This design was run with modified .lib files in place of the original ASAP7 PDK's. Gate delays, capacitances and power were changed (see the excerpt below), so these are not the results of the original ASAP7. The PDK's .lef, .gds and wire RC files are unchanged.

### src/rtl/uart_pkg.sv
// Shared types for the UART transmit arbiter slice.
// Frame config layout, FSM states and timeout defaults.
package uart_pkg;

  localparam int DATA_W       = 8;
  localparam int CFG_W        = 6;
  localparam int TMR_W        = 16;
  localparam int START_TO_DEF = 1024;
  localparam int FRAME_TO_DEF = 65535;

  // Field order matches {baud_rate, parity_type, stop_bits, data_length}
  typedef struct packed {
    logic [1:0] baud_rate;
    logic [1:0] parity_type;
    logic       stop_bits;
    logic       data_length;
  } uart_cfg_t;

  typedef enum logic [2:0] {
    IDLE,
    LOAD,
    START,
    RUN,
    DONE
  } arb_state_t;

endpackage

### src/rtl/rr_arbiter.sv
// Combinational round-robin pick starting at ptr.
// Owner index and one-hot grant are valid only when found is high.
module rr_arbiter #(
  parameter int N_REQ = 4,
  localparam int PW = (N_REQ > 1) ? $clog2(N_REQ) : 1
) (
  input  logic [N_REQ-1:0] req,
  input  logic [PW-1:0]    ptr,
  input  logic             en,
  output logic [N_REQ-1:0] gnt,
  output logic [PW-1:0]    owner,
  output logic             found
);

  int idx;

  always_comb begin
    gnt   = '0;
    owner = '0;
    found = 1'b0;
    idx   = 0;
    for (int k = 0; k < N_REQ; k++) begin
      idx = int'(ptr) + k;
      if (idx >= N_REQ) idx = idx - N_REQ;
      if (en && !found && req[idx]) begin
        found    = 1'b1;
        gnt[idx] = 1'b1;
        owner    = PW'(idx);
      end
    end
  end

endmodule

### src/rtl/uart_tx_arbiter.sv
// Round-robin owner of one uart_tx: latches a byte and config,
// runs the send/tx_active/tx_done handshake, then acks and rotates.
import uart_pkg::*;

module uart_tx_arbiter #(
  parameter int N_REQ    = 4,
  parameter int START_TO = START_TO_DEF,
  parameter int FRAME_TO = FRAME_TO_DEF,
  localparam int PW = (N_REQ > 1) ? $clog2(N_REQ) : 1
) (
  input  logic                   clk,
  input  logic                   arst_n,
  input  logic [N_REQ-1:0]       req,
  input  logic [DATA_W*N_REQ-1:0] req_data,
  input  logic [CFG_W*N_REQ-1:0] req_cfg,
  output logic [N_REQ-1:0]       grant,
  output logic [N_REQ-1:0]       ack,
  output logic                   err,
  output logic                   busy,
  output logic                   uart_send,
  output logic [7:0]             uart_data,
  output logic [1:0]             uart_baud_rate,
  output logic [1:0]             uart_parity_type,
  output logic                   uart_stop_bits,
  output logic                   uart_data_length,
  input  logic                   uart_tx_active,
  input  logic                   uart_tx_done
);

  arb_state_t       state;
  logic [PW-1:0]    ptr;
  logic [PW-1:0]    owner_q;
  logic [TMR_W-1:0] timer;
  logic [2:0]       act_s;
  logic [2:0]       done_s;
  uart_cfg_t        cfg_q;

  logic [N_REQ-1:0] arb_gnt;
  logic [PW-1:0]    arb_owner;
  logic             arb_found;

  rr_arbiter #(.N_REQ(N_REQ)) u_rr (
    .req   (req),
    .ptr   (ptr),
    .en    (state == IDLE),
    .gnt   (arb_gnt),
    .owner (arb_owner),
    .found (arb_found)
  );

  logic             act_rise;
  logic             done_rise;
  logic [TMR_W:0]   timer_inc;
  logic [TMR_W-1:0] timer_sat;
  logic             start_hit;
  logic             frame_hit;
  logic [PW-1:0]    ptr_nxt;

  assign act_rise  = act_s[1] & ~act_s[2];
  assign done_rise = done_s[1] & ~done_s[2];
  assign timer_inc = {1'b0, timer} + 1'b1;
  assign timer_sat = timer_inc[TMR_W] ? '1 : timer_inc[TMR_W-1:0];
  // Expiry fires on the cycle the count reaches the limit
  assign start_hit = timer_inc >= (TMR_W+1)'(START_TO);
  assign frame_hit = timer_inc >= (TMR_W+1)'(FRAME_TO);
  assign ptr_nxt   = (int'(owner_q) == N_REQ - 1) ?
                     '0 : owner_q + 1'b1;

  assign uart_baud_rate   = cfg_q.baud_rate;
  assign uart_parity_type = cfg_q.parity_type;
  assign uart_stop_bits   = cfg_q.stop_bits;
  assign uart_data_length = cfg_q.data_length;

  always_ff @(posedge clk) begin
    if (!arst_n) begin
      state     <= IDLE;
      ptr       <= '0;
      owner_q   <= '0;
      timer     <= '0;
      act_s     <= '0;
      done_s    <= '0;
      cfg_q     <= '0;
      grant     <= '0;
      ack       <= '0;
      err       <= 1'b0;
      busy      <= 1'b0;
      uart_send <= 1'b0;
      uart_data <= '0;
    end else begin
      act_s  <= {act_s[1:0], uart_tx_active};
      done_s <= {done_s[1:0], uart_tx_done};
      ack    <= '0;
      err    <= 1'b0;
      unique case (state)
        IDLE: begin
          if (arb_found) begin
            grant     <= arb_gnt;
            owner_q   <= arb_owner;
            busy      <= 1'b1;
            uart_data <= req_data[int'(arb_owner)*DATA_W +: DATA_W];
            cfg_q     <= uart_cfg_t'(req_cfg[int'(arb_owner)*CFG_W +: CFG_W]);
            state     <= LOAD;
          end
        end
        LOAD: begin
          uart_send <= 1'b1;
          timer     <= '0;
          state     <= START;
        end
        START: begin
          if (act_rise) begin
            uart_send <= 1'b0;
            timer     <= '0;
            state     <= RUN;
          end else if (start_hit) begin
            uart_send <= 1'b0;
            ack       <= grant;
            err       <= 1'b1;
            state     <= DONE;
          end else begin
            timer <= timer_sat;
          end
        end
        RUN: begin
          if (done_rise) begin
            ack   <= grant;
            state <= DONE;
          end else if (frame_hit) begin
            ack   <= grant;
            err   <= 1'b1;
            state <= DONE;
          end else begin
            timer <= timer_sat;
          end
        end
        DONE: begin
          grant <= '0;
          busy  <= 1'b0;
          ptr   <= ptr_nxt;
          state <= IDLE;
        end
        default: state <= IDLE;
      endcase
    end
  end

endmodule
### config.mk
export PLATFORM = asap7
export DESIGN_NAME = uart_tx_arbiter
export DESIGN_NICKNAME = d
export VERILOG_FILES = /design/src/rtl/uart_pkg.sv /design/src/rtl/rr_arbiter.sv /design/src/rtl/uart_tx_arbiter.sv
export SDC_FILE = /design/constraint.sdc
export NUM_CORES = 1
export LEC_CHECK = 0
export ABC_AREA = 1
export BUFFER_PORTS_ARGS = -buffer_cell BUFx2_ASAP7_75t_R
export CORE_ASPECT_RATIO = 1.4
export CORE_MARGIN = 0.5
export CORE_UTILIZATION = 45
export CORNER = WC
export DETAILED_ROUTE_END_ITERATION = 8
export GPL_TIMING_DRIVEN = 0
export PLACE_DENSITY = 0.79
export SYNTH_ARGS = -nofsm -noshare
export SYNTH_HDL_FRONTEND = slang
export SYNTH_SLANG_ARGS = --single-unit
export WC_NLDM_LIB_FILES = /design/modified/asap7sc7p5t_AO_RVT_SS_nldm_211120.lib /design/modified/asap7sc7p5t_INVBUF_RVT_SS_nldm_220122.lib /design/modified/asap7sc7p5t_OA_RVT_SS_nldm_211120.lib /design/modified/asap7sc7p5t_SIMPLE_RVT_SS_nldm_211120.lib /design/modified/asap7sc7p5t_SEQ_RVT_SS_nldm_220123.lib
### constraint.sdc
# times in ps, capacitances in fF
create_clock -name clk -period 1440 [get_ports clk]
set_clock_uncertainty 15 [all_clocks]
set_input_delay 360 -clock clk [delete_from_list [all_inputs] [get_ports clk]]
set_output_delay 360 -clock clk [all_outputs]
set_load 1 [all_outputs]
### asap7_excerpts/config.mk
# Some lines of asap7/config.mk
# A value set with ?= is a default, which the design's own settings replace.
export DONT_USE_CELLS          = *x1p*_ASAP7* *xp*_ASAP7*
export DONT_USE_CELLS          += SDF* ICG*
export IO_PLACER_H             ?= M4
export IO_PLACER_V             ?= M5
export PLACE_DENSITY ?= 0.60
export MIN_ROUTING_LAYER       ?= M2
export MIN_CLK_ROUTING_LAYER   ?= M4
export MAX_ROUTING_LAYER       ?= M7
### asap7_excerpts/tech.lef
# Some lines of asap7/lef/asap7_tech_1x_201209.lef
LAYER M1
  TYPE ROUTING ;
  DIRECTION VERTICAL ;
  PITCH 0.036 ;
  WIDTH 0.018 ;
END M1
LAYER M2
  TYPE ROUTING ;
  DIRECTION HORIZONTAL ;
  WIDTH 0.018 ;
  PITCH 0.045 0.036 ;
END M2
LAYER M3
  TYPE ROUTING ;
  DIRECTION VERTICAL ;
  PITCH 0.036 ;
  WIDTH 0.018 ;
END M3
LAYER M4
  TYPE ROUTING ;
  DIRECTION HORIZONTAL ;
  PITCH 0.048 ;
  WIDTH 0.024 ;
END M4
LAYER M5
  TYPE ROUTING ;
  DIRECTION VERTICAL ;
  PITCH 0.048 ;
  WIDTH 0.024 ;
END M5
LAYER M6
  TYPE ROUTING ;
  DIRECTION HORIZONTAL ;
  PITCH 0.064 ;
  WIDTH 0.032 ;
END M6
LAYER M7
  TYPE ROUTING ;
  DIRECTION VERTICAL ;
  PITCH 0.064 ;
  WIDTH 0.032 ;
  TYPE ROUTING ;
  DIRECTION VERTICAL ;
END M7
# Some lines of asap7/lef/asap7sc7p5t_28_R_1x_220121a.lef
SITE asap7sc7p5t
  CLASS CORE ;
  SIZE 0.054 BY 0.270 ;
END asap7sc7p5t
### asap7_excerpts/setRC.tcl
# Some lines of asap7/setRC.tcl
# kohm/um and fF/um, for estimates until the routed wires are extracted.
set_layer_rc -layer M2 -resistance 4.62311E-02 -capacitance 1.84542E-01
set_layer_rc -layer M3 -resistance 3.63251E-02 -capacitance 1.53955E-01
set_layer_rc -layer M4 -resistance 2.03083E-02 -capacitance 1.89434E-01
set_layer_rc -layer M5 -resistance 1.93005E-02 -capacitance 1.71593E-01
set_layer_rc -layer M6 -resistance 1.18619E-02 -capacitance 1.76146E-01
set_layer_rc -layer M7 -resistance 1.25311E-02 -capacitance 1.47030E-01
set_wire_rc -signal -resistance 3.23151E-02 -capacitance 1.73323E-01
set_wire_rc -clock -resistance 5.13971E-02 -capacitance 1.44549E-01
### asap7_excerpts/modified/cells.lib
/* modified .lib (not the original values) */
/* Excerpt of the modified library that the flow read. It holds, for a selection of cell families,
   the type with the most instances after synthesis of the first run. Some cells of the worst setup
   path after synthesis of the first run are included. Some of that path's arcs have their delay
   table, with only the index points near the path's slews and loads. Where several tables fit an
   arc's edges, the slowest sets its delay; tables that set no delay on this path are left out.
   Further tables are examples, with their first few index points only. All files have the units and
   conditions of the first. Other cells, attributes and tables are omitted. */
/* /design/modified/asap7sc7p5t_AO_RVT_SS_nldm_211120.lib (modified) */
library (asap7sc7p5t_AO_RVT_SS_nldm_211120) {
  delay_model : table_lookup;
  capacitive_load_unit (1,ff);
  leakage_power_unit : "1pW";
  time_unit : "1ps";
  voltage_unit : "1V";
  nom_voltage : 0.63;
  lu_table_template (delay_template_7x7_x1) {
    variable_1 : input_net_transition;
    variable_2 : total_output_net_capacitance;
  }
  power_lut_template (power_template_7x7_x1) {
    variable_1 : input_transition_time;
    variable_2 : total_output_net_capacitance;
  }
  cell (AOI211x1_ASAP7_75t_R) {
    area : 0.17496;
    pin (Y) {
      direction : output;
      function : "(!A1 * !B * !C) + (!A2 * !B * !C)";
      timing () {
        related_pin : "B";
        timing_sense : negative_unate;
        timing_type : combinational;
        when : "(!A1 * A2 * !C)";
        cell_rise (delay_template_7x7_x1) {
          index_1 ("20, 40, 80");
          index_2 ("2.88, 5.76");
          values ( \
            "30.933, 50.3124", \
            "34.1842, 53.6737", \
            "40.3934, 60.1391" \
          );
        }
      }
    }
    pin (A1) {
      direction : input;
      capacitance : 0.631407;
      rise_capacitance : 0.629251;
      fall_capacitance : 0.631407;
    }
    pin (A2) {
      direction : input;
      capacitance : 0.699575;
      rise_capacitance : 0.69169;
      fall_capacitance : 0.699575;
    }
    pin (B) {
      direction : input;
      capacitance : 0.680696;
      rise_capacitance : 0.673447;
      fall_capacitance : 0.680696;
    }
    pin (C) {
      direction : input;
      capacitance : 0.750659;
      rise_capacitance : 0.750659;
      fall_capacitance : 0.748293;
    }
  }
  cell (AOI21x1_ASAP7_75t_R) {
    area : 0.11664;
    leakage_power () {
      value : 1754.51;
    }
    pin (Y) {
      direction : output;
      function : "(!A1 * !B) + (!A2 * !B)";
      internal_power () {
        related_pin : "B";
        when : "(!A1 * !A2)";
        rise_power (power_template_7x7_x1) {
          index_1 ("5, 10");
          index_2 ("0.36, 0.72");
          values ( \
            "0.278906, 0.282322", \
            "0.2741, 0.275911" \
          );
        }
      }
    }
    pin (A1) {
      direction : input;
      capacitance : 0.854443;
      rise_capacitance : 0.847272;
      fall_capacitance : 0.854443;
    }
    pin (A2) {
      direction : input;
      capacitance : 0.734842;
      rise_capacitance : 0.734842;
      fall_capacitance : 0.732975;
    }
    pin (B) {
      direction : input;
      capacitance : 0.88507;
      rise_capacitance : 0.88507;
      fall_capacitance : 0.883319;
    }
  }
}
/* /design/modified/asap7sc7p5t_INVBUF_RVT_SS_nldm_220122.lib (modified) */
library (asap7sc7p5t_INVBUF_RVT_SS_nldm_211120) {
  lu_table_template (delay_template_7x7_x1) {
    variable_1 : input_net_transition;
    variable_2 : total_output_net_capacitance;
  }
  power_lut_template (power_template_7x7_x1) {
    variable_1 : input_transition_time;
    variable_2 : total_output_net_capacitance;
  }
  cell (BUFx12f_ASAP7_75t_R) {
    area : 0.26244;
    pin (Y) {
      direction : output;
      function : "A";
      timing () {
        related_pin : "A";
        timing_sense : positive_unate;
        timing_type : combinational;
        cell_fall (delay_template_7x7_x1) {
          index_1 ("10, 20, 40, 80");
          index_2 ("5.76, 11.52");
          values ( \
            "27.7935, 31.5762", \
            "31.6746, 35.4687", \
            "39.1367, 43.0178", \
            "49.9955, 54.0849" \
          );
        }
      }
    }
    pin (A) {
      direction : input;
      capacitance : 2.26282;
      rise_capacitance : 2.26282;
      fall_capacitance : 2.26181;
    }
  }
  cell (BUFx2_ASAP7_75t_R) {
    area : 0.0729;
    leakage_power () {
      value : 1640.73;
    }
    pin (Y) {
      direction : output;
      function : "A";
    }
    pin (A) {
      direction : input;
      capacitance : 0.52676;
      rise_capacitance : 0.52676;
      fall_capacitance : 0.52663;
    }
  }
  cell (INVx1_ASAP7_75t_R) {
    area : 0.04374;
    leakage_power () {
      value : 700.086;
    }
    pin (Y) {
      direction : output;
      function : "!A";
      timing () {
        related_pin : "A";
        timing_sense : negative_unate;
        timing_type : combinational;
        cell_rise (delay_template_7x7_x1) {
          index_1 ("5, 10");
          index_2 ("0.72, 1.44");
          values ( \
            "8.44563, 12.4298", \
            "9.94968, 13.9613" \
          );
        }
      }
      internal_power () {
        related_pin : "A";
        rise_power (power_template_7x7_x1) {
          index_1 ("5, 10");
          index_2 ("0.72, 1.44");
          values ( \
            "0.14957, 0.151879", \
            "0.145295, 0.148586" \
          );
        }
      }
    }
    pin (A) {
      direction : input;
      capacitance : 0.422499;
      rise_capacitance : 0.422499;
      fall_capacitance : 0.422022;
    }
  }
}
/* /design/modified/asap7sc7p5t_OA_RVT_SS_nldm_211120.lib (modified) */
library (asap7sc7p5t_OA_RVT_SS_nldm_211120) {
  lu_table_template (delay_template_7x7_x1) {
    variable_1 : input_net_transition;
    variable_2 : total_output_net_capacitance;
  }
  cell (OA21x2_ASAP7_75t_R) {
    area : 0.10206;
    leakage_power () {
      value : 2670.38;
    }
    pin (Y) {
      direction : output;
      function : "(A1 * B) + (A2 * B)";
    }
    pin (A1) {
      direction : input;
      capacitance : 0.400144;
      rise_capacitance : 0.396498;
      fall_capacitance : 0.400144;
    }
    pin (A2) {
      direction : input;
      capacitance : 0.423481;
      rise_capacitance : 0.423481;
      fall_capacitance : 0.422873;
    }
    pin (B) {
      direction : input;
      capacitance : 0.414654;
      rise_capacitance : 0.414654;
      fall_capacitance : 0.409927;
    }
  }
  cell (OAI21x1_ASAP7_75t_R) {
    area : 0.11664;
    pin (Y) {
      direction : output;
      function : "(!A1 * !A2) + (!B)";
      timing () {
        related_pin : "B";
        timing_sense : negative_unate;
        timing_type : combinational;
        when : "(!A1 * A2)";
        cell_fall (delay_template_7x7_x1) {
          index_1 ("10, 20");
          index_2 ("0.72, 1.44, 2.88");
          values ( \
            "15.5472, 19.5172, 27.2276", \
            "19.5397, 23.546, 31.2022" \
          );
        }
      }
    }
    pin (A1) {
      direction : input;
      capacitance : 0.802027;
      rise_capacitance : 0.802027;
      fall_capacitance : 0.794414;
    }
    pin (A2) {
      direction : input;
      capacitance : 0.682006;
      rise_capacitance : 0.682006;
      fall_capacitance : 0.680549;
    }
    pin (B) {
      direction : input;
      capacitance : 0.910697;
      rise_capacitance : 0.909979;
      fall_capacitance : 0.910697;
    }
  }
}
/* /design/modified/asap7sc7p5t_SIMPLE_RVT_SS_nldm_211120.lib (modified) */
library (asap7sc7p5t_SIMPLE_RVT_SS_nldm_211120) {
  lu_table_template (delay_template_7x7_x1) {
    variable_1 : input_net_transition;
    variable_2 : total_output_net_capacitance;
  }
  cell (AND2x2_ASAP7_75t_R) {
    area : 0.08748;
    leakage_power () {
      value : 3613.54;
    }
    pin (Y) {
      direction : output;
      function : "(A * B)";
      timing () {
        related_pin : "B";
        timing_sense : positive_unate;
        timing_type : combinational;
        cell_rise (delay_template_7x7_x1) {
          index_1 ("20, 40");
          index_2 ("1.44, 2.88");
          values ( \
            "38.1204, 44.6935", \
            "45.4192, 51.9656" \
          );
        }
      }
    }
    pin (A) {
      direction : input;
      capacitance : 0.304297;
      rise_capacitance : 0.304297;
      fall_capacitance : 0.297265;
    }
    pin (B) {
      direction : input;
      capacitance : 0.333464;
      rise_capacitance : 0.333124;
      fall_capacitance : 0.333464;
    }
  }
  cell (NAND2x1_ASAP7_75t_R) {
    area : 0.08748;
    leakage_power () {
      value : 989.303;
    }
    pin (Y) {
      direction : output;
      function : "(!A) + (!B)";
    }
    pin (A) {
      direction : input;
      capacitance : 0.712172;
      rise_capacitance : 0.712172;
      fall_capacitance : 0.687163;
    }
    pin (B) {
      direction : input;
      capacitance : 0.711822;
      rise_capacitance : 0.711751;
      fall_capacitance : 0.711822;
    }
  }
  cell (NAND3x2_ASAP7_75t_R) {
    area : 0.2916;
    pin (Y) {
      direction : output;
      function : "(!A) + (!B) + (!C)";
      timing () {
        related_pin : "A";
        timing_sense : negative_unate;
        timing_type : combinational;
        cell_fall (delay_template_7x7_x1) {
          index_1 ("40, 80");
          index_2 ("1.44, 2.88");
          values ( \
            "14.816, 18.6098", \
            "18.4202, 23.6655" \
          );
        }
      }
    }
    pin (A) {
      direction : input;
      capacitance : 1.89977;
      rise_capacitance : 1.89743;
      fall_capacitance : 1.89977;
    }
    pin (B) {
      direction : input;
      capacitance : 1.85514;
      rise_capacitance : 1.85514;
      fall_capacitance : 1.78818;
    }
    pin (C) {
      direction : input;
      capacitance : 1.69883;
      rise_capacitance : 1.69883;
      fall_capacitance : 1.61972;
    }
  }
  cell (NOR2x1_ASAP7_75t_R) {
    area : 0.08748;
    leakage_power () {
      value : 1947.64;
    }
    pin (Y) {
      direction : output;
      function : "(!A * !B)";
      timing () {
        related_pin : "A";
        timing_sense : negative_unate;
        timing_type : combinational;
        cell_rise (delay_template_7x7_x1) {
          index_1 ("5, 10");
          index_2 ("0.72, 1.44");
          values ( \
            "16.5942, 22.1278", \
            "18.5364, 24.1111" \
          );
        }
      }
    }
    pin (A) {
      direction : input;
      capacitance : 0.940205;
      rise_capacitance : 0.913092;
      fall_capacitance : 0.940205;
    }
    pin (B) {
      direction : input;
      capacitance : 0.955654;
      rise_capacitance : 0.955654;
      fall_capacitance : 0.953931;
    }
  }
  cell (OR2x2_ASAP7_75t_R) {
    area : 0.08748;
    leakage_power () {
      value : 2456.07;
    }
    pin (Y) {
      direction : output;
      function : "(A) + (B)";
      timing () {
        related_pin : "A";
        timing_sense : positive_unate;
        timing_type : combinational;
        cell_rise (delay_template_7x7_x1) {
          index_1 ("5, 10");
          index_2 ("1.44, 2.88");
          values ( \
            "17.4931, 21.0514", \
            "18.7559, 22.3108" \
          );
        }
      }
    }
    pin (A) {
      direction : input;
      capacitance : 0.421;
      rise_capacitance : 0.413532;
      fall_capacitance : 0.421;
    }
    pin (B) {
      direction : input;
      capacitance : 0.433271;
      rise_capacitance : 0.433271;
      fall_capacitance : 0.432375;
    }
  }
  cell (XOR2x2_ASAP7_75t_R) {
    area : 0.16038;
    leakage_power () {
      value : 2666.14;
    }
    pin (Y) {
      direction : output;
      function : "(A * !B) + (!A * B)";
      timing () {
        related_pin : "A";
        timing_sense : positive_unate;
        timing_type : combinational;
        when : "!B";
        cell_rise (delay_template_7x7_x1) {
          index_1 ("5, 10, 20");
          index_2 ("1.44, 2.88, 5.76");
          values ( \
            "25.9173, 30.7077, 38.9615", \
            "27.0601, 31.8402, 40.0882", \
            "29.0287, 33.8087, 42.0434" \
          );
        }
      }
    }
    pin (A) {
      direction : input;
      capacitance : 0.677804;
      rise_capacitance : 0.626806;
      fall_capacitance : 0.677804;
    }
    pin (B) {
      direction : input;
      capacitance : 0.720925;
      rise_capacitance : 0.720925;
      fall_capacitance : 0.714522;
    }
  }
}
/* /design/modified/asap7sc7p5t_SEQ_RVT_SS_nldm_220123.lib (modified) */
library (asap7sc7p5t_SEQ_RVT_SS_nldm_220123) {
  lu_table_template (delay_template_7x7) {
    variable_1 : input_net_transition;
    variable_2 : total_output_net_capacitance;
  }
  power_lut_template (passive_power_template_7x1) {
    variable_1 : input_transition_time;
  }
  cell (DFFHQNx1_ASAP7_75t_R) {
    area : 0.2916;
    leakage_power () {
      value : 3148.24;
    }
    pin (QN) {
      direction : output;
      function : "IQN";
      timing () {
        related_pin : "CLK";
        timing_sense : non_unate;
        timing_type : rising_edge;
        cell_rise (delay_template_7x7) {
          index_1 ("5, 10, 20");
          index_2 ("0.72, 1.44, 2.88");
          values ( \
            "75.0939, 83.4228, 97.061", \
            "77.0635, 85.3868, 99.0314", \
            "81.075, 89.3929, 103.032" \
          );
        }
      }
    }
    pin (CLK) {
      direction : input;
      capacitance : 0.37071;
      rise_capacitance : 0.370651;
      fall_capacitance : 0.37071;
      internal_power () {
        when : "(!D * !QN)";
        fall_power (passive_power_template_7x1) {
          index_1 ("5, 10");
          values ( \
            "0.455815, 0.453691" \
          );
        }
      }
    }
    pin (D) {
      direction : input;
      capacitance : 0.435523;
      rise_capacitance : 0.435523;
      fall_capacitance : 0.430485;
    }
    ff (IQN,IQNN) {
      clocked_on : "CLK";
      next_state : "!D";
    }
  }
}
(results with the modified .lib)
Yosys cells after proc, flatten, opt, wreduce, memory -nomap -nowiden
Cells that the tools add are included.
{"block": "totals", "mem_bits_ro": 0, "regBits": 54, "ramBits": 0, "n_memories": 0, "wordCells": 149, "input_bits": 64, "latch_bits": 0, "out_inout_bits": 25}
{"block": "classes", "n_lt_le_gt_ge": 14, "n_reduce_logical": 23, "n_mux": 66, "multipliers": 1, "n_bitwise": 7, "shift": 2, "n_div": 0, "eq_ne": 11, "addsub": 9}
{"operator": "32-bit by 1-bit >= comparator with 1-bit output (second input constant)", "count": 4}
{"operator": "32-bit by 4-bit less-than comparator with 1-bit output (second input constant)", "count": 4}
{"operator": "32-bit 2-to-1 mux", "count": 4}
{"operator": "32-bit by 4-bit >= comparator with 1-bit output (second input constant)", "count": 3}
{"operator": "32-bit by 4-bit subtractor with 32-bit output (second input constant)", "count": 3}
{"operator": "16-bit 2-to-1 mux", "count": 5}
{"operator": "16-bit one-hot mux with 3 select lines", "count": 1}
{"operator": "4-bit 2-to-1 mux", "count": 9}
{"operator": "32-bit by 6-bit indexed part select with 8-bit output", "count": 1}
{"operator": "24-bit by 6-bit indexed part select with 6-bit output", "count": 1}
{"operator": "1-bit 2-to-1 mux", "count": 23}
{"operator": "16-bit by 1-bit adder with 17-bit output (second input constant)", "count": 1}
{"operator": "17-bit by 11-bit >= comparator with 1-bit output (second input constant)", "count": 1}
{"operator": "17-bit by 16-bit >= comparator with 1-bit output (second input constant)", "count": 1}
{"operator": "4-bit one-hot mux with 2 select lines", "count": 2}
{"operator": "3-bit 2-to-1 mux", "count": 5}
{"operator": "4-bit OR", "count": 3}
{"operator": "3-bit one-hot mux with 4 select lines", "count": 1}
{"operator": "1-bit logical AND", "count": 11}
{"operator": "2-bit 2-to-1 mux", "count": 5}
{"operator": "3-bit != test (second input constant)", "count": 3}
{"operator": "1-bit binary-select mux with 2-bit select", "count": 4}
{"operator": "1-bit demux with 2-bit select", "count": 4}
{"operator": "2-bit by 2-bit adder with 3-bit output (second input constant)", "count": 2}
{"operator": "other kinds (20)", "count": 32}

Depth between registers and ports, before layout
Gate-level depths: netlist of the first run.
{"block": "logic_depth", "word_depth": 21, "depth_mapped": 17, "ltp_nobuf": 15}

Modules after synthesis
A second synthesis of the first run with hierarchy kept.
{"block": "hier_totals", "hier_cells": 596, "area_unflattened_um2": 66.908}
{"module": "uart_tx_arbiter", "cells_each": 498, "area_each_um2": 56.906, "n_inst": 1, "seq_area_each_um2": 15.746}
{"module": "rr_arbiter", "cells_each": 98, "area_each_um2": 10.002, "n_inst": 1, "seq_area_each_um2": 0.000}

Worst setup path before layout of the first run
Ideal clock, no wire load.
{"block": "synth_timing", "path_type": "in2reg", "startpoint": "input req[1]", "endpoint": "register uart_data[0]", "path_buffers": 2, "stages": 12, "path_slack_ps": 755.5, "t_arrival_ps": 636.8, "path_cell_list": "NAND2x1 AND2x2 NAND2x1 NAND3x1 NAND3x2 AOI211x1 AOI21x1 BUFx6f BUFx12f AOI21x1 OAI21x1 AOI21x1"}
{"block": "synth_via", "elab_chain_cells": 18}
{"item": "start: declaration", "line": "uart_tx_arbiter.sv:13", "rtl": "input logic [N_REQ-1:0] req,"}
{"item": "1-bit binary-select mux with 2-bit select", "line": "rr_arbiter.sv:25", "rtl": "if (en && !found && req[idx]) begin"}
{"item": "1-bit 2-to-1 mux (not written as such) (2 in series)", "line": "rr_arbiter.sv:25"}
{"item": "1-bit logical AND", "line": "rr_arbiter.sv:25"}
{"item": "1-bit 2-to-1 mux", "line": "rr_arbiter.sv:25"}
{"item": "1-bit logical NOT", "line": "rr_arbiter.sv:25"}
{"item": "1-bit logical AND (2 in series)", "line": "rr_arbiter.sv:25"}
{"item": "1-bit 2-to-1 mux", "line": "rr_arbiter.sv:25"}
{"item": "1-bit logical NOT", "line": "rr_arbiter.sv:25"}
{"item": "1-bit logical AND (2 in series)", "line": "rr_arbiter.sv:25"}
{"item": "1-bit 2-to-1 mux", "line": "rr_arbiter.sv:25"}
{"item": "1-bit logical NOT", "line": "rr_arbiter.sv:25"}
{"item": "1-bit logical AND (2 in series)", "line": "rr_arbiter.sv:25"}
{"item": "2-bit 2-to-1 mux / 1-bit 2-to-1 mux (equally long branches)", "line": "rr_arbiter.sv:25"}
{"item": "32-bit by 6-bit indexed part select with 8-bit output / 2-bit AND reduction (equally long branches)"}
{"item": "end signal: assignment", "line": "uart_tx_arbiter.sv:100", "rtl": "uart_data <= req_data[int'(arb_owner)*DATA_W +: DATA_W];"}
{"item": "end: declaration", "line": "uart_tx_arbiter.sv:21", "rtl": "output logic [7:0] uart_data,"}
Parallel ways exist; a longest one is shown, timed or not. The select of a mux whose other input is x is not followed.
A chain may end at the register's enable or synchronous reset.

Final worst setup path of the first run
{"block": "layout_timing", "startpoint": "input req[1]", "endpoint": "register owner_q[1]"}
{"block": "layout_via", "elab_chain_cells": 18}
{"item": "1-bit binary-select mux with 2-bit select", "line": "rr_arbiter.sv:25"}
{"item": "1-bit 2-to-1 mux (not written as such) (2 in series)", "line": "rr_arbiter.sv:25"}
{"item": "1-bit logical AND", "line": "rr_arbiter.sv:25"}
{"item": "1-bit 2-to-1 mux", "line": "rr_arbiter.sv:25"}
{"item": "1-bit logical NOT", "line": "rr_arbiter.sv:25"}
{"item": "1-bit logical AND (2 in series)", "line": "rr_arbiter.sv:25"}
{"item": "1-bit 2-to-1 mux", "line": "rr_arbiter.sv:25"}
{"item": "1-bit logical NOT", "line": "rr_arbiter.sv:25"}
{"item": "1-bit logical AND (2 in series)", "line": "rr_arbiter.sv:25"}
{"item": "1-bit 2-to-1 mux", "line": "rr_arbiter.sv:25"}
{"item": "1-bit logical NOT", "line": "rr_arbiter.sv:25"}
{"item": "1-bit logical AND (2 in series)", "line": "rr_arbiter.sv:25"}
{"item": "1-bit 2-to-1 mux", "line": "rr_arbiter.sv:25"}
{"item": "2-bit AND reduction (no line)"}
{"item": "end signal: assignment", "line": "uart_tx_arbiter.sv:98", "rtl": "owner_q <= arb_owner;"}
{"item": "end: declaration", "line": "uart_tx_arbiter.sv:32", "rtl": "logic [PW-1:0] owner_q;"}
Parallel ways exist; a longest one is shown, timed or not. The select of a mux whose other input is x is not followed.

Use of the excerpt's cells after synthesis of the first run
{"cell": "INVx1", "count": 126, "area_um2": 5.511}
{"cell": "AOI21x1", "count": 116, "area_um2": 13.530}
{"cell": "DFFHQNx1", "count": 54, "area_um2": 15.746}
{"cell": "NAND2x1", "count": 40, "area_um2": 3.499}
{"cell": "OR2x2", "count": 26, "area_um2": 2.274}
{"cell": "OA21x2", "count": 23, "area_um2": 2.347}
{"cell": "AND2x2", "count": 21, "area_um2": 1.837}
{"cell": "BUFx2", "count": 17, "area_um2": 1.239}
{"cell": "OAI21x1", "count": 16, "area_um2": 1.866}
{"cell": "XOR2x2", "count": 9, "area_um2": 1.443}
{"cell": "NOR2x1", "count": 7, "area_um2": 0.612}
{"cell": "BUFx12f", "count": 5, "area_um2": 1.312}
{"cell": "AOI211x1", "count": 4, "area_um2": 0.700}
{"cell": "NAND3x2", "count": 2, "area_um2": 0.583}
{"cell": "types not in the excerpt (21)", "count": 87, "area_um2": 11.183}
{"cell": "total", "count": 553, "area_um2": 63.685}

Cell delays on the worst setup path before layout of the first run
Ideal clock, no wire load.
{"block": "synth_launch", "path_type": "in2reg", "port_arrival_ps": 360.0}
{"cell": "NAND2x1", "arc": "A->Y", "edges": "fall->rise", "input_transition_ps": 0.0, "load_fF": 1.07, "cell_delay_ps": 12.7}
{"cell": "AND2x2", "arc": "B->Y", "edges": "rise->rise", "input_transition_ps": 21.6, "load_fF": 0.71, "cell_delay_ps": 35.4}
{"cell": "NAND2x1", "arc": "B->Y", "edges": "rise->fall", "input_transition_ps": 15.8, "load_fF": 0.93, "cell_delay_ps": 10.9}
{"cell": "NAND3x1", "arc": "A->Y", "edges": "fall->rise", "input_transition_ps": 12.1, "load_fF": 2.31, "cell_delay_ps": 22.3}
{"cell": "NAND3x2", "arc": "A->Y", "edges": "rise->fall", "input_transition_ps": 42.0, "load_fF": 2.54, "cell_delay_ps": 18.0}
{"cell": "AOI211x1", "arc": "B->Y", "edges": "fall->rise", "input_transition_ps": 21.7, "load_fF": 3.71, "cell_delay_ps": 36.8}
{"cell": "AOI21x1", "arc": "A2->Y", "edges": "rise->fall", "input_transition_ps": 65.4, "load_fF": 1.97, "cell_delay_ps": 21.2}
{"cell": "BUFx6f", "arc": "A->Y", "edges": "fall->fall", "input_transition_ps": 24.6, "load_fF": 9.33, "cell_delay_ps": 40.6}
{"cell": "BUFx12f", "arc": "A->Y", "edges": "fall->fall", "input_transition_ps": 25.0, "load_fF": 7.17, "cell_delay_ps": 34.5}
{"cell": "AOI21x1", "arc": "A2->Y", "edges": "fall->rise", "input_transition_ps": 15.5, "load_fF": 0.91, "cell_delay_ps": 13.4}
{"cell": "OAI21x1", "arc": "B->Y", "edges": "rise->fall", "input_transition_ps": 18.0, "load_fF": 0.73, "cell_delay_ps": 18.8}
{"cell": "AOI21x1", "arc": "A2->Y", "edges": "fall->rise", "input_transition_ps": 22.0, "load_fF": 0.44, "cell_delay_ps": 12.3}
{"block": "synth_capture", "t_arrival_ps": 636.8, "required_time_ps": 1392.3, "path_slack_ps": 755.5}

(results with the modified .lib)
==> metrics.txt, run 1 <==
max capacitance violation total=0; largest cells by area after synthesis=DFFHQNx1 25%, AOI21x1 21%, INVx1 8.7%, NAND2x1 5.5%, NAND3x1 5.0%; Post-CTS Setup Bufs=0; CP max stage cell=AND3x1; global route overflow=0; hold_sp=done_s[0]; post-synth top area share=0.247; WP data required=between 1000 and 1500 ps; Final setup viols=0; R2R depth=11; global-route wire length before repair=between 2000 and 2500 um; share of cells above drive strength 1=0.353; wire per inst=~1.6 um; RSZ-0062 raised after global routing=false; Pwr Total=between 150 and 200 uW; I/O pin total=approximately 90; DIE HEIGHT=about 15 um; post-layout min period=between 600 and 700 ps; Clock Latency Late Sink=between 90 and 100 ps; number of global-route vias before repair=about 4,900; post-synthesis sequential area ratio=0.247; Netlist cell types=35; CTS Sinks=54; synthesized area per cell=0.115 um2; drt pass-1 iters=2; Power Density=2040 nW/um2; Critical Path Fanout Max=10; Pleak=just under 900 nW; Layout area overhead=15.9%; Core Area=138 um2; post-route antenna net violation count=0; Root Buffer=BUFx4; Setup crit start=req[1]; RR Endpoint=owner_q[1]; Yosys Warn Count=1; family with the most delay on the worst path=simple AND/OR/NAND/NOR gates; Final #Nets=~710; worst endpoint data arrival time=approximately 700 ps; largest net degree at the start of global routing=17; sum of negative setup slack=0 ps; hold_buf cts=0; fillcell total=between 700 and 800; Max Root-Sink Buffers=2; Mapped Cells=~550; routability-driven placement congestion ratio=~0.54; Fmax=roughly 1500 MHz; CTS H-tree depth=2; CTS Buf Count=5; GRT Overall Usage=0.0947; Worst Tran Pin Value=123 ps; CTS clk-pin slew, worst paths=43 ps; Hold Path Depth=2; Critical Path End Type=flop; total number of vias=4,643; starting density of the core=0.463; max-slew violations=0; die area=167 um2; Synth area leader=DFFHQNx1; RR Startpoint=state[1]; outcome=finished, final reports clean; DR DRC count=0; Synth Register Bits=54; port bufs=88; multi-input logic area=38.3 um2; worst hold path class=flop to flop; CP max stage delay=about 60 ps; Setup Crit Path Kind=input pin to flop; Syn Nets=between 600 and 700; final hold viol count=0; Antenna Cells=0; initial DRC count=46; HPWL Detailed=1020 um; Hold Path Sink=done_s[1]; WL final=approximately 1200 um; Crit path buffers/inverters=3; CP cell instances=BUFx2 > NAND2x1 > AND2x2 > NAND2x1 > NAND3x1 > NAND3x2 > AOI21x1 > INVx3 > NAND3x2 > AND3x1 > BUFx2; Mapped Area=approximately 64 um2; Reg2Reg Setup Slack=901 ps; worst-case vdd ir drop=between 0.0009 and 0.001 V; # rows=roughly 50; vias per cell=a little over 6; fin crit share=0.453; startpoint types=input pin; die width=approximately 11 um; Slew headroom=0.616; TritonCTS clock tree=built; post_cts resized=0; area occupied by registers=approximately 16 um2
stage by stage:
step / hold WS [ps] / cell area [um2] / util / setup slack, ps / instances
3_5_place_dp: 63.3 / 73.1 / 0.531 / 688 / 743
5_1_grt: 63.9 / 73.8 / 0.537 / 778 / 751
4_1_cts: 62.1 / 73.8 / 0.537 / 791 / 751
2_1_floorplan: 62.3 / 63.7 / - / 755 / 553
6_report: 61.8 / 73.8 / 0.537 / 788 / 751
3_3_place_gp: 63.1 / 73.1 / 0.531 / 691 / 743
synth_stat cells (all sizes together):
library cell	count
AND2	22
AND3	3
AO21	5
AO221	1
AO31	2
AO32	1
AOI21	116
AOI211	4
AOI22	2
AOI221	2
BUF	29
DFFHQN	54
INV	136
NAND2	47
NAND3	22
NOR2	8
NOR3	4
OA21	23
OAI21	16
OR2	26
OR3	17
OR4	4
XOR2	9
metal layers:
layer / wire length, um / global-route usage
M2: 391 / 0.177
M3: 720 / 0.231
M4: 70 / 0.0172
M5: 55 / 0.0253
M6: 0 / 0
M7: 0 / 0
power by group:
part	leakage, nW	internal (mW)	switching, mW
Clock	10.7	0.00606	0.0106
Sequential	144	0.0458	0.00270
Combinational	738	0.0404	0.0445
worst register-to-register path, stage by stage (launching register included):
cell and delay [ps]:
DFFHQNx1 115, NAND2x1 31, INVx2 16, NAND2x1 33
INVx1 39, NAND2x2 38, NAND3x2 21, AOI21x1 40
INVx3 31, NAND3x2 51, AND3x1 60, BUFx2 30
placed cells by master, fill, tap and decap left out, types with 3 or more instances in the layout:
cell type	netlist	final
NOR2x1	7	7
AOI211x1	4	4
NOR3x2	3	3
OR3x1	17	17
AOI21x1	116	116
OAI21x1	16	16
AND2x2	21	21
BUFx2	17	105
INVx4	2	3
OR2x2	26	26
DFFHQNx1	54	54
OA21x2	23	23
OR4x1	4	4
AO21x1	5	5
BUFx12f	5	5
INVx1	126	127
NAND2x1	40	40
INVx2	6	6
AND3x1	3	3
XOR2x2	9	9
NAND2x2	7	7
NAND3x1	20	20
BUFx6f	5	5
BUFx4	0	5
final cells by class:
cell class                 instances  share of cell area
buffer                            29              0.0472
clock buffer                       5             0.00691
clock inverter                     3             0.00316
inverter                         136              0.0837
multi-input combinational        334               0.518
sequential                        54               0.213
tap                              102              0.0403
timing repair buffer              88              0.0869
sequential cells by signal, summed over array words and instances, names as in the netlist:
signal            flops
uart_send             1
done_s                3
ack                   4
ptr                   2
state                 3
grant                 4
err                   1
uart_stop_bits        1
busy                  1
owner_q               2
uart_data             8
uart_baud_rate        2
uart_data_length      1
uart_parity_type      2
act_s                 3
timer                16
how the worst max path moves through the flow:
| stage | to | slack (ps) | cells after the start |
|---|---|---|---|
| after global routing | owner_q[1] | 778 | 11 |
| after global placement | owner_q[1] | 691 | 11 |
| final | owner_q[1] | 788 | 11 |
| after detailed placement | owner_q[1] | 688 | 11 |
| after floorplan | uart_data[0] | 755 | 12 |
| after CTS | owner_q[1] | 791 | 11 |
kinds of logic after synthesis:
| logic type | after synthesis | synth area share |
|---|---|---|
| XOR/XNOR | 9 | 0.0227 |
| buffers and inverters | 165 | 0.152 |
| AND/OR/NAND/NOR | 153 | 0.259 |
| flip-flops | 54 | 0.247 |
| AO/OA/AOI/OAI | 172 | 0.319 |
No activity file was read; power rests on OpenSTA's default activity.
==> run 2: changes to the inputs <==
--- a/config.mk
+++ b/config.mk
@@ -13,7 +13,7 @@
 export CORNER = WC
 export DETAILED_ROUTE_END_ITERATION = 8
 export GPL_TIMING_DRIVEN = 0
-export PLACE_DENSITY = 0.79
+export PLACE_DENSITY = 0.81
 export SYNTH_ARGS = -nofsm -noshare
 export SYNTH_HDL_FRONTEND = slang
 export SYNTH_SLANG_ARGS = --single-unit
==> constraint.sdc (replaced) <==
# times in ps, capacitances in fF
create_clock -name clk -period 550 [get_ports clk]
set_clock_uncertainty 15 [all_clocks]
set_input_delay 137.5 -clock clk [delete_from_list [all_inputs] [get_ports clk]]
set_output_delay 137.5 -clock clk [all_outputs]
set_load 1 [all_outputs]
(results with the modified .lib)
==> run 2 against run 1 <==
Against the previous run: via count about the same; utilization grew 0.32 points; clock power increased to 2.7 times the previous value; design area grew 0.59%; sequential share of layout area shrank 0.13 points; highest routed layer unchanged.
==> metrics.txt, run 2 (synthesized netlist as in run 1, its figures left out) <==
outcome=finished, final reports clean; wire per inst=1.64 um (-0.51%); Critical Path Fanout Max=10 (unchanged); port bufs=88 (unchanged); GRT Overall Usage=0.0951 (+0.000373); Largest register FFs=16 (unchanged); routability-driven placement congestion ratio=0.559 (+2.8%); Fmax=~1900 MHz; I/O pin total=89 (unchanged); largest registers=timer (16), uart_data (8); Final #Nets=714 (+0.28%); CTS H-tree depth=2 (unchanged); total number of vias=4,644 (+0.022%); global-route wire length before repair=2080 um (+0.24%); Setup WS post-layout=22.3 ps (-766 ps); share of cells above drive strength 1=0.358 (+0.00506); startpoint types=flop; initial DRC count=61 (+33%); fin crit share=0.960; die area=167 um2 (unchanged); hold_buf cts=0 (unchanged); Clock Latency Late Sink=96 ps (about the same); sum of negative setup slack=0 ps (unchanged); Critical Path End Type=flop; WL final=1240 um (-0.24%); global route overflow=0 (unchanged); Core Area=138 um2 (unchanged); starting density of the core=0.463 (unchanged); Antenna Cells=0 (unchanged); Layout area overhead=16.6%; Slew headroom=0.611 (-0.00472); largest net degree at the start of global routing=18 (+1); # rows=51 (unchanged); Root Buffer=BUFx4; Final setup viols=0 (unchanged); drt pass-1 iters=4 (+2); max capacitance violation total=0 (unchanged); Power Density=5350 nW/um2 (+160%); CTS Buf Count=5 (unchanged); HPWL Detailed=1010 um (-0.46%); Max Root-Sink Buffers=2 (unchanged); CTS Sinks=54 (unchanged); Worst Tran Pin Value=124 ps (+1.51 ps); worst hold path class=input pin to flop; DR DRC count=0 (unchanged); most common cell after layout, fill and taps aside=INVx1; post-layout min period=approximately 530 ps; most frequent cells in the layout=125 x INVx1, 116 x AOI21x1, 106 x BUFx2; worst-case vdd ir drop=0.00232 V (+160%); CTS clk-pin slew, worst paths=49 ps (+6 ps); max-slew violations=0 (unchanged); worst endpoint data arrival time=587 ps (-123 ps); number of global-route vias before repair=4,787 (-2.4%); final hold viol count=0 (unchanged); Place WS=15.6 ps (-673 ps); vias per cell=6.17 (-0.24%); Setup Crit Path Kind=flop to flop; WP data required=609 ps (-889 ps); post-route antenna net violation count=0 (unchanged); die width=11.1 um (unchanged); DIE HEIGHT=15.1 um (unchanged); Largest Register=timer; TritonCTS clock tree=built; Pleak=896 nW (+0.40%); RSZ-0062 raised after global routing=false
==> run 2: changes by cell type in the layout (fill, tap and decap cells not counted), sizes merged <==
| cell | previous run | this run |
|---|---|---|
| CKINVDC | 0 | 1 |
| INV | 139 | 138 |
| BUF | 122 | 124 |
==> run 2: path summary, 6_finish.rpt <==
kind,startpoint,end,slack [ps],cells after the start
setup / recovery,ptr[0],uart_data[4],22,15
hold / removal,uart_tx_active,act_s[0],35,3
setup reg to reg,ptr[0],uart_data[4],22,15
hold reg to reg,done_s[0],done_s[1],62,2
==> run 2: report_power, final <==
group          switching, mW  internal, mW  total, mW
registers            0.00703         0.120      0.127
clock network         0.0285        0.0168     0.0453
logic                  0.117         0.107      0.225
==> run 2: cell type report <==
type	count	area (um2)
buffer	29	3.48
clock buffer	5	0.510
clock inverter	3	0.496
fill	738	63.3
inverter	136	6.20
multi-input combinational	334	38.3
sequential	54	15.7
tap	102	2.97
timing repair buffer	90	6.58
==> run 2: critical path: stages (launching register included) <==
cell and delay [ps]:
DFFHQNx1 126, BUFx12f 53, NAND2x1 17, NAND2x1 15, AO21x1 27, NAND2x2 27
NAND2x1 15, OR2x2 25, INVx2 15, AOI21x1 21, NAND2x2 34, INVx4 24
BUFx12f 37, AOI21x1 16, OAI21x1 21, AOI21x1 14
==> run 2: metal layers <==
layer	track usage	vias to the layer above	wire (um)
M7	0	-	0
M5	0.0248	0	55
M3	0.229	218	714
M6	0	0	0
M2	0.182	2431	399
M1	-	1924	-
M4	0.0167	71	65
==> run 2: repair_timing <==
item                                    4_1_cts  5_1_grt
setup buffers                                 0        2
endpoints found under the setup margin        0       11
endpoints found under the hold margin         0        0
gates resized for setup                       0        1
==> run 2: stage by stage <==
step | power (mW) | cell area, um2 | std cells | hold WS, ps | util
floorplan | 0.312 | 63.7 | 553 | 62.3 | -
global placement | 0.351 | 73.1 | 743 | 63.4 | 0.531
detailed placement | 0.355 | 73.1 | 743 | 63.2 | 0.531
CTS | 0.397 | 74.1 | 751 | 35.7 | 0.539
global route | 0.413 | 74.3 | 753 | 32.8 | 0.540
finish | 0.397 | 74.3 | 753 | 35.5 | 0.540
==> run 3: changes to the inputs <==
--- a/config.mk
+++ b/config.mk
@@ -13,7 +13,7 @@
 export CORNER = WC
 export DETAILED_ROUTE_END_ITERATION = 8
 export GPL_TIMING_DRIVEN = 0
-export PLACE_DENSITY = 0.81
+export PLACE_DENSITY = 0.74
 export SYNTH_ARGS = -nofsm -noshare
 export SYNTH_HDL_FRONTEND = slang
 export SYNTH_SLANG_ARGS = --single-unit
(results with the modified .lib)
==> run 3 against run 2 <==
Against the previous run: flip-flop and latch count stayed put; sequential power about the same; sequential share of layout area grew 0.13 points; combinational power is essentially flat; critical endpoint is now uart_data[0]; highest routed layer unchanged.
==> metrics.txt, run 3 (synthesized netlist as in run 1, its figures left out) <==
outcome=finished, final reports clean; RSZ-0062 raised after global routing=false; vias per cell=6.07 (-1.6%); largest net degree at the start of global routing=16 (-2); hold_buf cts=0 (unchanged); CTS Sinks=54 (unchanged); DR DRC count=0 (unchanged); Antenna Cells=0 (unchanged); most frequent cells in the layout=127 x INVx1, 116 x AOI21x1, 106 x BUFx2; Clock Latency Late Sink=93 ps (-2 ps); WP data required=606 ps (-3 ps); fin area=73.8 um2 (-0.61%); Critical Path Fanout Max=10 (unchanged); global-route wire length before repair=2020 um (-2.9%); startpoint types=flop; post_cts resized=0 (unchanged); Inst Count DP=743 (unchanged); most common cell after layout, fill and taps aside=INVx1; Setup WS post-layout=27.6 ps (+5.28 ps); die width=11.1 um (unchanged); Layout Cells excl Fill=751 (-0.27%); Largest register FFs=16 (unchanged); initial DRC count=41 (-33%); final hold viol count=0 (unchanged); Final setup viols=0 (unchanged); routed length on M4=59 um (-9.2%); CTS Buf Count=5 (unchanged); post-route antenna net violation count=0 (unchanged); Worst Tran Pin Value=118 ps (-6.64 ps); Setup Crit Path Kind=flop to flop; Fmax=1910 MHz (+1.0%); share of cells above drive strength 1=0.353 (-0.00506); RR Startpoint=ptr[0]; Max Root-Sink Buffers=2 (unchanged); max capacitance violation total=0 (unchanged); die area=167 um2 (unchanged); CTS clk-pin slew, worst paths=44 ps (-5 ps); I/O pin total=89 (unchanged); hold_ws=41.9 ps (+6.45 ps); Pleak=892 nW (-0.45%); sum of negative setup slack=0 ps (unchanged); Core Area=138 um2 (unchanged); # rows=51 (unchanged); max-slew violations=0 (unchanged); M2 wire length=419 um (+5.0%); HPWL Detailed=986 um (-2.8%); Power Density=5280 nW/um2 (-1.4%); TritonCTS clock tree=built; Slew headroom=0.632 (+0.0207); Largest Register=timer; Root Buffer=BUFx4; worst-case vdd ir drop=0.00155 V (-33%); worst hold path class=input pin to flop; starting density of the core=0.463 (unchanged); number of global-route vias before repair=4,538 (-5.2%); M3 WL=684 um (-4.2%); total number of vias=4,556 (-1.9%); Layout area overhead=15.9%; Place WS=20.9 ps (+5.23 ps); post-layout min period=522 ps (-5.28 ps); DIE HEIGHT=15.1 um (unchanged); routability-driven placement congestion ratio=0.543 (-2.9%); hold_sp=uart_tx_active; Cell Area, Placed=73.1 um2 (unchanged); worst endpoint data arrival time=578 ps (-9 ps); drt pass-1 iters=3 (-1); Critical Path End Type=flop; WL final=1200 um (-2.6%); largest registers=timer (16), uart_data (8); post-route core utilization=0.537 (-0.00329); port bufs=88 (unchanged); Final #Nets=713 (-0.14%); Setup crit start=ptr[0]; GRT Overall Usage=0.0927 (-0.00238); fin crit share=0.950 (-0.00959); CTS H-tree depth=2 (unchanged); wire per inst=1.60 um (-2.3%); global route overflow=0 (unchanged); Pwr Total=390 uW (-2.0%)
## run 3: cell count changes in the layout (fill, tap and decap cells not counted), sizes merged
cell     previous run  this run
BUF               124       123
CKINVDC             1         0
## run 3: layout make-up
| cell class | count | area [um2] |
|---|---|---|
| plain buffers | 29 | 3.48 |
| clock buffers | 5 | 0.510 |
| clock inverters | 2 | 0.146 |
| fillers | 747 | 63.8 |
| inverters | 136 | 6.18 |
| multi-input cells | 334 | 38.3 |
| flip-flops and latches | 54 | 15.7 |
| well taps | 102 | 2.97 |
| repair buffers | 89 | 6.49 |
## run 3: final timing paths
| path | endpoint | slack (ps) | depth (start not counted) |
|---|---|---|---|
| hold / removal | act_s[0] | 42 | 3 |
| setup reg to reg | uart_data[0] | 28 | 15 |
| hold reg to reg | done_s[1] | 56 | 2 |
| setup / recovery | uart_data[0] | 28 | 15 |
## run 3: what timing repair did
item | in CTS | in global routing
setup endpoints to repair | 0 | 5
hold endpoints to repair | 0 | 0
setup buffers | 0 | 1
## run 3: routing by layer
metal  part of all wire  up-vias  GRT usage
M2                 0.35     2402      0.184
M3                 0.57      176      0.215
M1                    -     1921          -
M7                    0        -          0
M5                0.033        0     0.0248
M6                    0        0          0
M4                0.049       57     0.0201
## run 3: critical path: stages (launching register included)
cell and delay [ps]:
DFFHQNx1 125, BUFx12f 53, NAND2x1 17, NAND2x1 14, AO21x1 26, NAND2x2 27
NAND2x1 14, OR2x2 24, INVx2 14, AOI21x1 21, NAND2x2 33, INVx4 23
BUFx12f 36, AOI21x1 16, OAI21x1 20, AOI21x1 13
## run 3: where the power goes
group	switching (mW)	internal, mW
clock network	0.0257	0.0147
logic	0.116	0.106
registers	0.00670	0.120
total	0.148	0.241
